$ cat src/rtl/bft_pkg.sv
// Shared definitions for the butterfly-fat-tree leaf logic.
//   - default network geometry (leaf count, packet width)
//   - packet field offsets: valid bit at [P_SZ-1], address below it,
//     payload in the remaining low bits
//   - leaf injection FSM state encoding
package bft_pkg;

  localparam int BFT_NUM_LEAVES = 256;
  localparam int BFT_P_SZ       = 52;

  // Address field width for a given leaf count.
  function automatic int bft_addr_w(input int num_leaves);
    return $clog2(num_leaves);
  endfunction

  // Offsets inside a full packet (valid bit included).
  function automatic int bft_valid_bit(input int p_sz);
    return p_sz - 1;
  endfunction

  // Offsets inside a packet body (valid bit excluded, P_SZ-1 bits wide).
  function automatic int bft_addr_msb(input int p_sz);
    return p_sz - 2;
  endfunction

  function automatic int bft_payload_msb(input int p_sz, input int aw);
    return p_sz - 2 - aw;
  endfunction

  typedef enum logic [1:0] {
    ST_IDLE,
    ST_SEND,
    ST_BACKOFF
  } bft_state_e;

endpackage

$ cat src/rtl/rr_arbiter.sv
// Combinational round-robin arbiter.
// Grants the first asserted request at or after the priority pointer,
// wrapping from NUM_REQ-1 back to 0.
//   req_i    NUM_REQ  request bits
//   rr_i     IW       index of the highest-priority requester
//   gnt_o    NUM_REQ  one-hot grant (all zero when nothing requests)
//   idx_o    IW       index of the granted requester
//   valid_o  1        a grant was issued
module rr_arbiter #(
  parameter int NUM_REQ = 4,
  parameter int IW      = $clog2(NUM_REQ)
) (
  input  logic [NUM_REQ-1:0] req_i,
  input  logic [IW-1:0]      rr_i,
  output logic [NUM_REQ-1:0] gnt_o,
  output logic [IW-1:0]      idx_o,
  output logic               valid_o
);

  int          k;
  logic [IW-1:0] kk;

  // NOTE: every variable written here gets a default first, so no path
  // leaves it unassigned and no latch is inferred.
  always_comb begin
    gnt_o   = '0;
    idx_o   = '0;
    valid_o = 1'b0;
    k       = 0;
    kk      = '0;
    for (int i = 0; i < NUM_REQ; i++) begin
      // Walk the ring starting at the pointer; modulo done by subtraction
      // so non-power-of-two requester counts wrap correctly.
      k = int'(rr_i) + i;
      if (k >= NUM_REQ) k = k - NUM_REQ;
      kk = k[IW-1:0];
      if (!valid_o && req_i[kk]) begin
        valid_o   = 1'b1;
        gnt_o[kk] = 1'b1;
        idx_o     = kk;
      end
    end
  end

endmodule

$ cat src/rtl/bft_leaf_arbiter.sv
// Leaf-side injection controller for the butterfly-fat-tree network.
// Shares one leaf port between NUM_REQ local requesters (round-robin),
// drives the registered packet onto pe_interface and re-presents it after
// BACKOFF idle cycles whenever the network signals resend.
//   clk, reset    clock; synchronous active-high reset
//   req_valid     per-requester packet available
//   req_packet    per-requester packet body (address + payload)
//   req_ready     one-hot capture strobe back to the requesters (combinational)
//   pe_interface  registered packet to the leaf, valid bit at MSB
//   resend        network rejected the packet on pe_interface
//   busy          FSM not idle (registered)
//   sent_cnt      saturating count of accepted packets
//   resend_cnt    saturating count of resend events
module bft_leaf_arbiter
  import bft_pkg::*;
#(
  parameter int NUM_LEAVES = BFT_NUM_LEAVES,
  parameter int P_SZ       = BFT_P_SZ,
  parameter int NUM_REQ    = 4,
  parameter int BACKOFF    = 2
) (
  input  logic                          clk,
  input  logic                          reset,
  input  logic [NUM_REQ-1:0]            req_valid,
  input  logic [NUM_REQ*(P_SZ-1)-1:0]   req_packet,
  output logic [NUM_REQ-1:0]            req_ready,
  output logic [P_SZ-1:0]               pe_interface,
  input  logic                          resend,
  output logic                          busy,
  output logic [31:0]                   sent_cnt,
  output logic [31:0]                   resend_cnt
);

  localparam int AW       = bft_addr_w(NUM_LEAVES);
  localparam int IW       = $clog2(NUM_REQ);
  localparam int ADDR_MSB = bft_addr_msb(P_SZ);
  localparam int PAY_MSB  = bft_payload_msb(P_SZ, AW);

  bft_state_e           state_q, state_d;
  logic [IW-1:0]        rr_q, rr_d;
  logic [P_SZ-1:0]      hold_q, hold_d;
  logic [P_SZ-1:0]      pe_q, pe_d;
  logic [3:0]           bo_cnt_q, bo_cnt_d;
  logic                 busy_q, busy_d;
  logic [31:0]          sent_q, sent_d;
  logic [31:0]          resend_q, resend_d;

  logic [NUM_REQ-1:0]   gnt;
  logic [IW-1:0]        gnt_idx;
  logic                 gnt_valid;
  logic                 capture;
  logic [P_SZ-2:0]      body;
  logic [P_SZ-1:0]      new_pkt;

  rr_arbiter #(
    .NUM_REQ (NUM_REQ),
    .IW      (IW)
  ) u_rr_arbiter (
    .req_i   (req_valid),
    .rr_i    (rr_q),
    .gnt_o   (gnt),
    .idx_o   (gnt_idx),
    .valid_o (gnt_valid)
  );

  // A pending retry in SEND outranks new requests; BACKOFF never captures.
  assign capture = gnt_valid &&
                   ((state_q == ST_IDLE) || (state_q == ST_SEND && !resend));

  assign req_ready = capture ? gnt : '0;

  // Select the granted body and assemble {valid, address, payload}.
  always_comb begin
    body = '0;
    for (int i = 0; i < NUM_REQ; i++) begin
      if (gnt[i]) body = req_packet[i*(P_SZ-1) +: P_SZ-1];
    end
    new_pkt = {1'b1, body[ADDR_MSB -: AW], body[PAY_MSB:0]};
  end

  always_comb begin
    state_d  = state_q;
    rr_d     = rr_q;
    hold_d   = hold_q;
    pe_d     = pe_q;
    bo_cnt_d = bo_cnt_q;
    sent_d   = sent_q;
    resend_d = resend_q;

    unique case (state_q)
      ST_IDLE: begin
        if (capture) state_d = ST_SEND;
      end

      ST_SEND: begin
        if (resend) begin
          if (resend_q != '1) resend_d = resend_q + 32'd1;
          if (BACKOFF != 0) begin
            pe_d     = '0;
            bo_cnt_d = 4'(BACKOFF);
            state_d  = ST_BACKOFF;
          end
        end else begin
          if (sent_q != '1) sent_d = sent_q + 32'd1;
          if (!capture) begin
            pe_d    = '0;
            state_d = ST_IDLE;
          end
        end
      end

      ST_BACKOFF: begin
        bo_cnt_d = bo_cnt_q - 4'd1;
        if (bo_cnt_q <= 4'd1) begin
          pe_d    = hold_q;
          state_d = ST_SEND;
        end
      end

      default: state_d = ST_IDLE;
    endcase

    // Capture overrides the packet register regardless of the branch above.
    if (capture) begin
      hold_d = new_pkt;
      pe_d   = new_pkt;
      rr_d   = (gnt_idx == IW'(NUM_REQ - 1)) ? '0 : gnt_idx + IW'(1);
    end
  end

  assign busy_d = (state_d != ST_IDLE);

  // NOTE: state registers use non-blocking assignments so every flop samples
  // pre-edge values, independent of statement order.
  always_ff @(posedge clk) begin
    if (reset) begin
      state_q  <= ST_IDLE;
      rr_q     <= '0;
      hold_q   <= '0;
      pe_q     <= '0;
      bo_cnt_q <= '0;
      busy_q   <= 1'b0;
      sent_q   <= '0;
      resend_q <= '0;
    end else begin
      state_q  <= state_d;
      rr_q     <= rr_d;
      hold_q   <= hold_d;
      pe_q     <= pe_d;
      bo_cnt_q <= bo_cnt_d;
      busy_q   <= busy_d;
      sent_q   <= sent_d;
      resend_q <= resend_d;
    end
  end

  assign pe_interface = pe_q;
  assign busy         = busy_q;
  assign sent_cnt     = sent_q;
  assign resend_cnt   = resend_q;

endmodule
$ cat config.mk
export PLATFORM = asap7
export DESIGN_NAME = bft_leaf_arbiter
export DESIGN_NICKNAME = d
export VERILOG_FILES = /design/src/rtl/bft_pkg.sv /design/src/rtl/rr_arbiter.sv /design/src/rtl/bft_leaf_arbiter.sv
export SDC_FILE = /design/constraint.sdc
export NUM_CORES = 1
export LEC_CHECK = 0
export BUFFER_PORTS_ARGS = -buffer_cell BUFx4_ASAP7_75t_R
export CAP_MARGIN = 20
export CORE_ASPECT_RATIO = 1.1
export CORE_UTILIZATION = 25
export CORNER = WC
export DETAILED_ROUTE_END_ITERATION = 8
export SLEW_MARGIN = 20
export SYNTH_ARGS = -nofsm -noshare
export SYNTH_HDL_FRONTEND = slang
export SYNTH_HIERARCHICAL = 1
export SYNTH_MINIMUM_KEEP_SIZE = 0
export SYNTH_SLANG_ARGS = --single-unit
$ cat constraint.sdc
# times in ps, capacitances in fF
create_clock -name clk -period 1010 [get_ports clk]
set_input_delay 50.5 -clock clk [delete_from_list [all_inputs] [get_ports clk]]
set_output_delay 50.5 -clock clk [all_outputs]
set_load 10 [all_outputs]
==> results.json, run 1 <==
{
  "nets": 1870,
  "die_h_um": 28.75,
  "path_class": "register to register",
  "cts_made_buffers": 17,
  "clkSlewWorstSetupHoldPaths_ps": 22,
  "ys_seq_area_frac": 0.3174,
  "whs_ps": 7.611,
  "fin_tns_setup_ps": 0,
  "synth_simple_gate_area_frac": 0.1910,
  "final_layout_size_suffix_gt1_frac": 0.4276,
  "design_area_um2": 206.1,
  "dp_hpwl_mm": 3.575,
  "path_max_fanout": 30,
  "htree_num_levels": 4,
  "peakVddDrop_v": 0.001009,
  "globalplace.congestion": 0.5702,
  "crit_path_end_kind": "register",
  "grt_max_degree": 83,
  "startpoint": "rr_q[1]",
  "grt_pass1_wl_mm": 7.272,
  "viasPerCell": 7.309,
  "wl_mm": 4.896,
  "tightest_slew_ps": 241.5,
  "slew_headroom": 0.2453,
  "grt_pass1_vias": 12990,
  "status": "complete, no violations",
  "synthDominantCellAreaShare": 0.3174,
  "antennaDiodeCount": 0,
  "p_int_uw": 404.2,
  "critical_path_required_ps": 1100,
  "cts_setup_buffers": 0,
  "cp-start-kind": "register",
  "clock_sinks": 177,
  "pin_count": 332,
  "regArea_um2": 51.61,
  "p_switching_uw": 200.2,
  "max_freq_mhz": 1387,
  "place_inst": 1791,
  "power_uw": 607.2,
  "final_cells": 1868,
  "synth_nets": 1583,
  "placed_area_um2": 194.1,
  "m3_length_mm": 2.201,
  "worstReg2RegStart": "rr_q[1]",
  "wl_m2_mm": 1.954,
  "synthCells": 1372,
  "setup_viol": 0,
  "ys_async_sr_fraction": 0,
  "combPwrFrac": 0.362,
  "multi_input_area_um2": 92.64,
  "gr-total-overflow": 0,
  "postLayoutCoreUtil": 0.3213,
  "die_area_um2": 756.6,
  "synth.distinct_cells": 39,
  "postRouteAntennaNets": 0,
  "via_count": 13650,
  "area_growth_pct": 26.75,
  "port_buffers": 331,
  "cp.arrival_ps": 811,
  "drt_iter0_drc": 290,
  "first_pass_iters": 4,
  "period_needed_ps": 721.0,
  "core-area_um2": 641.5,
  "clock_latency_ps": 120,
  "yosysWarningCount": 33,
  "cellPowerDensity_nw_per_um2": 2945,
  "hp-start": "reset",
  "synth.cells.most_frequent": "AO21x1, INVx1, DFFHQNx1",
  "synth_area_um2": 162.6,
  "ys_seq_elements": 177,
  "synth_compound_area_frac": 0.3756,
  "synth_comb_area_leader": "compound AO/OA/AOI/OAI gates",
  "postLayoutSetupSlackWorst_ps": 289.0,
  "power_frac_clock": 0.309,
  "synthAdderAreaFrac": 0,
  "row_count": 98,
  "die_w_um": 26.32,
  "wl_per_cell_um": 2.621,
  "swShare": 0.3298,
  "fin_crit_sh": 0.7139,
  "clock_path_buffers": 2,
  "clock-root-buffer": "BUFx8",
  "synth_area_leaders": "DFFHQNx1, AO21x1, AOI21x1",
  "syn_avg_cell_area_um2": 0.1185,
  "synth_most_common_cell": "AO21x1",
  "reg2reg_slack_ps": 289,
  "grt_usage": 0.07708,
  "n_fill_cell": 2942,
  "finalHoldViolations": 0,
  "cts_resized": 0,
  "max-cap-violations": 0,
  "initial_core_util": 0.2535,
  "hold_class": "primary input to register",
  "rsz0062_at_grt": "no",
  "drcViolationCount": 0,
  "pre_cts_ws_ps": 301.8,
  "fin_skew_ps": 10.67,
  "cts_tree": "built",
  "wl_m4_um": 478,
  "slew_violations": 0,
  "seqPwrFrac": 0.330,
  "yosys.area.top_type": "DFFHQNx1",
  "synth_xor_area_frac": 0.002959,
  "power.leakage_nw": 2773,
  "synth_ff_type": "DFFHQNx1"
}
-- worst paths after layout --
check | cells after the start | endpoint
max reg2reg | 9 | pe_interface[43]
max | 9 | pe_interface[43]
min reg2reg | 1 | hold_q[51]
min | 3 | resend_cnt[25]
-- worst max-delay path, stage by stage, from the launching register on --
cell and delay [ps]:
DFFHQNx1 73, INVx1 87, OAI21x1 35, OA211x2 110
INVx2 116, BUFx2 110, AO21x1 48, AOI22x1 21
OA22x2 50, AOI21x1 19
-- cell type report --
cell class	instances	area share
sequential	177	0.2504
tap	196	0.02773
multi-input combinational	879	0.4494
timing repair buffer	397	0.1927
clock inverter	10	0.007993
clock buffer	22	0.03105
inverter	187	0.04067
-- metal layers --
| layer | up-vias | global-route usage |
|---|---|---|
| M1 | 5274 | - |
| M2 | 7297 | 0.1751 |
| M3 | 881 | 0.1432 |
| M4 | 198 | 0.03009 |
| M5 | 4 | 0.03094 |
| M6 | 0 | 0 |
| M7 | - | 0 |
-- flip-flops by register name, summed over array words and instances, names as in the netlist --
signal / cells
resend_cnt: 32
sent_cnt: 32
state_q: 2
busy: 1
pe_interface: 52
hold_q: 52
rr_q: 2
bo_cnt_q: 4
-- cell usage in the layout, fill, tap and decap left out, types with 3 or more instances in the layout --
cell type | Yosys | layout
BUFx4 | 0 | 330
AO21x1 | 187 | 186
INVx1 | 184 | 182
DFFHQNx1 | 177 | 177
AOI21x1 | 120 | 120
NOR2x1 | 68 | 68
OR2x2 | 66 | 66
OA21x2 | 64 | 64
AND2x2 | 59 | 59
BUFx2 | 116 | 56
AOI22x1 | 53 | 53
OA22x2 | 52 | 52
OR4x1 | 33 | 33
OR3x1 | 30 | 30
OA211x2 | 27 | 27
AND3x1 | 27 | 27
NAND2x1 | 20 | 20
OAI21x1 | 16 | 16
BUFx16f | 0 | 16
OR5x1 | 13 | 13
AOI211x1 | 11 | 11
NOR3x1 | 6 | 6
BUFx6f | 3 | 5
OR4x2 | 4 | 4
AND4x1 | 4 | 4
INVx5 | 1 | 4
INVx2 | 1 | 3
OAI22x1 | 3 | 3
NAND3x1 | 3 | 3
XNOR2x2 | 3 | 3
BUFx3 | 8 | 3
-- power groups by stage --
| stage | logic (mW) | registers, mW | clock network [mW] |
|---|---|---|---|
| 2_1_floorplan | 0.172 | 0.203 | 0 |
| 3_3_place_gp | 0.216 | 0.205 | 0 |
| 3_5_place_dp | 0.217 | 0.205 | 0 |
| 4_1_cts | 0.220 | 0.200 | 0.191 |
| 5_1_grt | 0.229 | 0.201 | 0.198 |
| 6_report | 0.220 | 0.200 | 0.187 |
-- timing repair --
item	CTS	global route
hold endpoints to repair	83	1
hold buffers	40	1
setup endpoints to repair	0	0
-- logic make-up (layout without fill, tap and decap cells) --
logic type	count (synthesis)	after routing
DFF	177	177
buffers and inverters	316	616
xor gates and xnor gates	3	3
AOI/OAI and AO/OA	541	541
and+or+nand+nor	335	335
(Power assumes the default switching activity.)
==> inputs of run 2 (changes only) <==
clock period = 750 ps   (was 1010 ps; I/O delays follow)
==> run 2 against run 1 <==
  * Sequential power is 34% higher
  * Sequential cell count stayed put
  * Non-clock buffer count is 29 higher
  * Clock skew is 0.37 ps lower
  * Clock-buffer cell count is 4 higher
  * Sequential share of layout area is 0.43 points lower
  * Clock power is 47% higher
  * First-iteration DRC count is 9.7% lower
  * Hold slack better by 7.2 ps
  * Largest cell class unchanged
==> results.json, run 2 (synthesis results as in run 1) <==
{
  "area_growth_pct": 28.98,
  "clock-root-buffer": "BUFx8",
  "setup_viol": 0,
  "drt_iter0_drc": 262,
  "cellPowerDensity_nw_per_um2": 4015,
  "m3_length_mm": 2.189,
  "via_count": 13760,
  "tightest_slew_ps": 208.6,
  "wl_m2_mm": 1.940,
  "die_w_um": 26.32,
  "startpoint": "rr_q[1]",
  "clock_path_buffers": 2,
  "dp_hpwl_mm": 3.550,
  "min_to": "pe_interface[40]",
  "postRouteAntennaNets": 0,
  "dr.max_layer_used": "M6",
  "rr_endpoint": "pe_interface[25]",
  "power.leakage_nw": 2866,
  "hp-start": "reset",
  "fin_tns_setup_ps": 0,
  "nets": 1899,
  "cp-start-kind": "register",
  "reg2reg_slack_ps": 155,
  "row_count": 98,
  "clock_sinks": 177,
  "reg2reg_depth": 10,
  "drcViolationCount": 0,
  "rsz0062_at_grt": "no",
  "htree_num_levels": 4,
  "crit_buf_inv": 4,
  "crit_chain": "INVx1 -> INVx8 -> AOI21x1 -> OA211x2 -> BUFx5 -> AND2x2 -> BUFx4",
  "grt_max_degree": 73,
  "gr-total-overflow": 0,
  "cts_made_buffers": 17,
  "viasPerCell": 7.256,
  "max-cap-violations": 0,
  "slew_violations": 0,
  "final_cells": 1896,
  "regArea_um2": 51.61,
  "slowest_stage": "BUFx5",
  "clock_latency_ps": 120,
  "crit_path_end_kind": "output pin",
  "fin_crit_sh": 0.8965,
  "core-area_um2": 641.5,
  "cts_resized": 0,
  "wl_per_cell_um": 2.588,
  "worstHoldPathCells": 5,
  "fin_skew_ps": 10.29,
  "n_fill_cell": 2984,
  "max_stage_delay_ps": 103,
  "antennaDiodeCount": 0,
  "globalplace.congestion": 0.5684,
  "hold_class": "primary input to register",
  "period_needed_ps": 672.4,
  "clkSlewWorstSetupHoldPaths_ps": 21,
  "final_common_cell": "BUFx4",
  "cts_tree": "built",
  "path_class": "register to output pin",
  "grt_pass1_wl_mm": 7.390,
  "first_pass_iters": 4,
  "worstReg2RegStart": "rr_q[1]",
  "grt_pass1_vias": 12970,
  "die_h_um": 28.75,
  "wl_mm": 4.906,
  "wl_m4_um": 506,
  "multi_input_area_um2": 92.64,
  "pin_count": 332,
  "die_area_um2": 756.6,
  "grt_usage": 0.07789,
  "port_buffers": 331,
  "slew_headroom": 0.3483,
  "status": "complete, no violations",
  "final_layout_size_suffix_gt1_frac": 0.4371,
  "path_max_fanout": 39,
  "initial_core_util": 0.2535,
  "place_inst": 1800,
  "max_freq_mhz": 1487,
  "whs_ps": 14.80,
  "cp_top_family": "buffers and inverters",
  "final_cell_mix": "BUFx4, AO21x1, INVx1",
  "critical_path_required_ps": 713,
  "peakVddDrop_v": 0.001496,
  "postLayoutCoreUtil": 0.3269,
  "cp.arrival_ps": 635,
  "finalHoldViolations": 0
}
-- run 2: changes by cell type in the layout (fill, tap and decap cells not counted), moves of 2 or more --
cell / before / now
BUFx2: 56 / 67
BUFx10: 1 / 7
BUFx5: 2 / 8
BUFx4f: 0 / 5
BUFx3: 3 / 7
BUFx12f: 2 / 5
BUFx6f: 5 / 2
INVx5: 4 / 2
-- run 2: power breakdown --
| part | internal (mW) | switching [mW] | total (mW) |
|---|---|---|---|
| Clock | 0.176 | 0.0984 | 0.274 |
| Sequential | 0.257 | 0.0119 | 0.269 |
| Combinational | 0.141 | 0.156 | 0.299 |
-- run 2: worst min-delay path, cell delays in order --
cell and delay [ps]:
BUFx2 19, BUFx2 24, BUFx6f 31, AO21x1 28, AOI21x1 12
-- run 2: layer usage --
metal | vias up | track usage
M1 | 5331 | -
M7 | - | 0
M5 | 6 | 0.03115
M4 | 213 | 0.03292
M6 | 0 | 0.0006480
M3 | 800 | 0.1418
M2 | 7407 | 0.1779
-- run 2: worst max path at each step --
| stage | depth (start not counted) | end | slack, ps |
|---|---|---|---|
| floorplan | 12 | pe_interface[10] | 188 |
| global placement | 10 | pe_interface[49] | 176 |
| detailed placement | 10 | pe_interface[36] | 169 |
| CTS | 7 | req_ready[3] | 68 |
| global route | 7 | req_ready[3] | 48 |
| finish | 7 | req_ready[3] | 78 |
-- run 2: layout make-up --
cell class / count / share of cell area
timing repair buffer: 426 / 0.2050
tap: 196 / 0.02725
sequential: 177 / 0.2461
multi-input combinational: 879 / 0.4417
clock buffer: 26 / 0.03656
clock inverter: 5 / 0.003476
inverter: 187 / 0.03997
-- run 2: repair_timing --
item	in CTS	in global routing
setup buffers	0	0
endpoints found under the setup margin	0	0
hold buffers	54	0
endpoints found under the hold margin	111	0
-- run 2: through the flow --
step	setup slack [ps]	instance area, um2	power (mW)
floorplan	188.3	162.6	0.5045
global placement	176.1	194.7	0.5659
detailed placement	168.7	195.0	0.5676
CTS	67.89	207.3	0.8461
global route	48.43	209.7	0.8703
finish	77.62	209.7	0.8422
==> inputs of run 3 (changes only) <==
ABC_AREA = 1   (was not set)
==> run 3 against run 2 <==
  * Die area is 13% higher
  * Global-route usage shrank 0.061 points
  * Utilization up 0.51 points
  * Power grew 99%
  * Register-to-register slack worse by 130 ps
  * Critical endpoint is now req_ready[1]
  * Largest cell class unchanged
  * Highest routed layer is now M5
==> results.json, run 3 <==
{
  "regArea_um2": 51.61,
  "ys_seq_area_frac": 0.2785,
  "power_mw": 1.675,
  "htree_num_levels": 4,
  "die_h_um": 30.56,
  "ys_seq_elements": 177,
  "final_cell_mix": "BUFx4, AOI21x1, INVx1",
  "period_needed_ps": 725.1,
  "cp-start-kind": "register",
  "final_cells": 2310,
  "syn_avg_cell_area_um2": 0.1153,
  "synthDominantCellAreaShare": 0.2785,
  "synth_area_leaders": "DFFHQNx1, AOI21x1, NAND2x1",
  "ys_async_sr_fraction": 0,
  "pin_count": 332,
  "rsz0062_at_grt": "yes",
  "die_w_um": 27.96,
  "first_pass_iters": 4,
  "peakVddDrop_v": 0.002392,
  "multi_input_area_um2": 116.8,
  "core-area_um2": 734.8,
  "p_int_uw": 923.2,
  "path_class": "register to output pin",
  "wl_m2_mm": 2.034,
  "postLayoutSetupSlackWorst_ps": 24.86,
  "clock_latency_ps": 129,
  "fin_crit_sh": 0.9669,
  "swShare": 0.4468,
  "worstReg2RegStart": "rr_q[0]",
  "die_area_um2": 854.3,
  "port_buffers": 331,
  "gr-total-overflow": 0,
  "clock-root-buffer": "BUFx8",
  "critical_path_required_ps": 713,
  "cts_made_buffers": 17,
  "synth_xor_area_frac": 0.02423,
  "cts_tree": "built",
  "grt_usage": 0.07728,
  "n_fill_cell": 3400,
  "tightest_slew_ps": 223.4,
  "synth.cells.most_frequent": "AOI21x1, INVx1, NAND2x1",
  "crit_path_end_kind": "output pin",
  "m3_length_mm": 2.653,
  "fin_skew_ps": 17.45,
  "slew_headroom": 0.3019,
  "synth.distinct_cells": 28,
  "max_freq_mhz": 1379,
  "yosysWarningCount": 33,
  "clock_sinks": 177,
  "postLayoutCoreUtil": 0.3321,
  "final_layout_size_suffix_gt1_frac": 0.3659,
  "clkSlewWorstSetupHoldPaths_ps": 25,
  "max-cap-violations": 0,
  "seqPwrFrac": 0.201,
  "finalHoldViolations": 0,
  "slew_violations": 0,
  "globalplace.congestion": 0.5831,
  "startpoint": "rr_q[0]",
  "cellPowerDensity_nw_per_um2": 6863,
  "viasPerCell": 6.635,
  "synth_comb_area_leader": "compound AO/OA/AOI/OAI gates",
  "power.leakage_nw": 3134,
  "grt_pass1_wl_mm": 8.321,
  "synth_nets": 1818,
  "clock_path_buffers": 2,
  "hp-start": "req_packet[123]",
  "synth_most_common_cell": "AOI21x1",
  "fin_tns_setup_ps": 0,
  "setup_viol": 0,
  "synth_compound_area_frac": 0.3368,
  "synthCells": 1607,
  "cp.arrival_ps": 688,
  "postRouteAntennaNets": 0,
  "wl_per_cell_um": 2.361,
  "dp_hpwl_mm": 4.205,
  "synthAdderAreaFrac": 0,
  "hold_class": "primary input to register",
  "drt_iter0_drc": 196,
  "yosys.area.top_type": "DFFHQNx1",
  "path_max_fanout": 19,
  "synth_simple_gate_area_frac": 0.2680,
  "grt_pass1_vias": 15020,
  "synth_ff_type": "DFFHQNx1",
  "wl_m4_um": 562,
  "wl_mm": 5.453,
  "pre_cts_ws_ps": 16.48,
  "antennaDiodeCount": 0,
  "final_common_cell": "BUFx4",
  "p_switching_uw": 748.3,
  "status": "complete, no violations",
  "via_count": 15330,
  "combPwrFrac": 0.638,
  "grt_max_degree": 53,
  "power_frac_clock": 0.161,
  "place_inst": 2144,
  "initial_core_util": 0.2522,
  "nets": 2245,
  "synth_area_um2": 185.3,
  "row_count": 105,
  "area_growth_pct": 31.66,
  "drcViolationCount": 0
}
==> run 3: cell count changes after synthesis, moves of 33 or more <==
cell	previous run	this run
NAND2x1	20	191
NOR2x1	68	138
AOI22x1	53	0
OA22x2	52	0
OAI22x1	3	51
OAI21x1	16	94
OR4x1	33	0
AOI21x1	120	238
AND3x1	27	62
AO21x1	187	106
==> run 3: cell families (layout without fill, tap and decap cells) <==
logic type | Yosys count | after routing
AOI/OAI and AO/OA | 557 | 557
xor gates and xnor gates | 28 | 28
buffers and inverters | 313 | 753
DFF | 177 | 177
and+or+nand+nor | 532 | 532
==> run 3: per-stage QoR <==
step	hold WS [ps]	instance area [um2]
final	9.620	244.0
after global routing	4.694	244.0
after CTS	1.599	243.3
after detailed placement	88.33	223.8
after global placement	88.36	223.8
after floorplan	76.76	185.3
==> run 3: routing by layer <==
layer | GRT usage | vias up | part of all wire
M1 | - | 6096 | -
M2 | 0.1605 | 8255 | 0.37
M3 | 0.1569 | 801 | 0.49
M4 | 0.03576 | 174 | 0.10
M5 | 0.02322 | 0 | 0.037
M6 | 0 | 0 | 0
M7 | 0 | - | 0
==> run 3: area by class of cell <==
class                   instances  share of cell area
well taps                     263             0.03143
multi-input cells            1117              0.4788
inverters                     210             0.03884
clock inverters                13             0.01332
clock buffers                  19             0.02533
flip-flops and latches        177              0.2115
repair buffers                511              0.2007
==> run 3: final timing paths <==
check | endpoint | slack [ps] | cells past startpoint
max | req_ready[1] | 25 | 11
min | pe_interface[21] | 10 | 5
max reg2reg | hold_q[39] | 27 | 17
min reg2reg | sent_cnt[31] | 88 | 1
==> run 3: worst max-delay path, cell delays in order (launching register included) <==
cell and delay, ps:
DFFHQNx1 81, INVx2 33, BUFx2 39, XOR2x2 56, OAI21x1 31, AOI21x1 40, BUFx6f 42, NAND3x1 18
NAND3x1 40, BUFx12 50, AND2x4 46, BUFx4 50
==> run 3: power by group through the flow <==
stage,Sequential (mW),Clock (mW),Combinational (mW)
4_1_cts,0.337,0.274,1.07
5_1_grt,0.339,0.282,1.12
3_5_place_dp,0.344,0,0.967
6_report,0.336,0.270,1.07
3_3_place_gp,0.343,0,0.957
2_1_floorplan,0.340,0,0.789
==> run 3: repair_timing <==
action,4_1_cts,5_1_grt
pin swaps,4,2
hold buffers,122,0
setup endpoints to repair,4,34
gates cloned,1,1
resized for setup,26,1
endpoints found under the hold margin,112,0
setup buffers,4,7
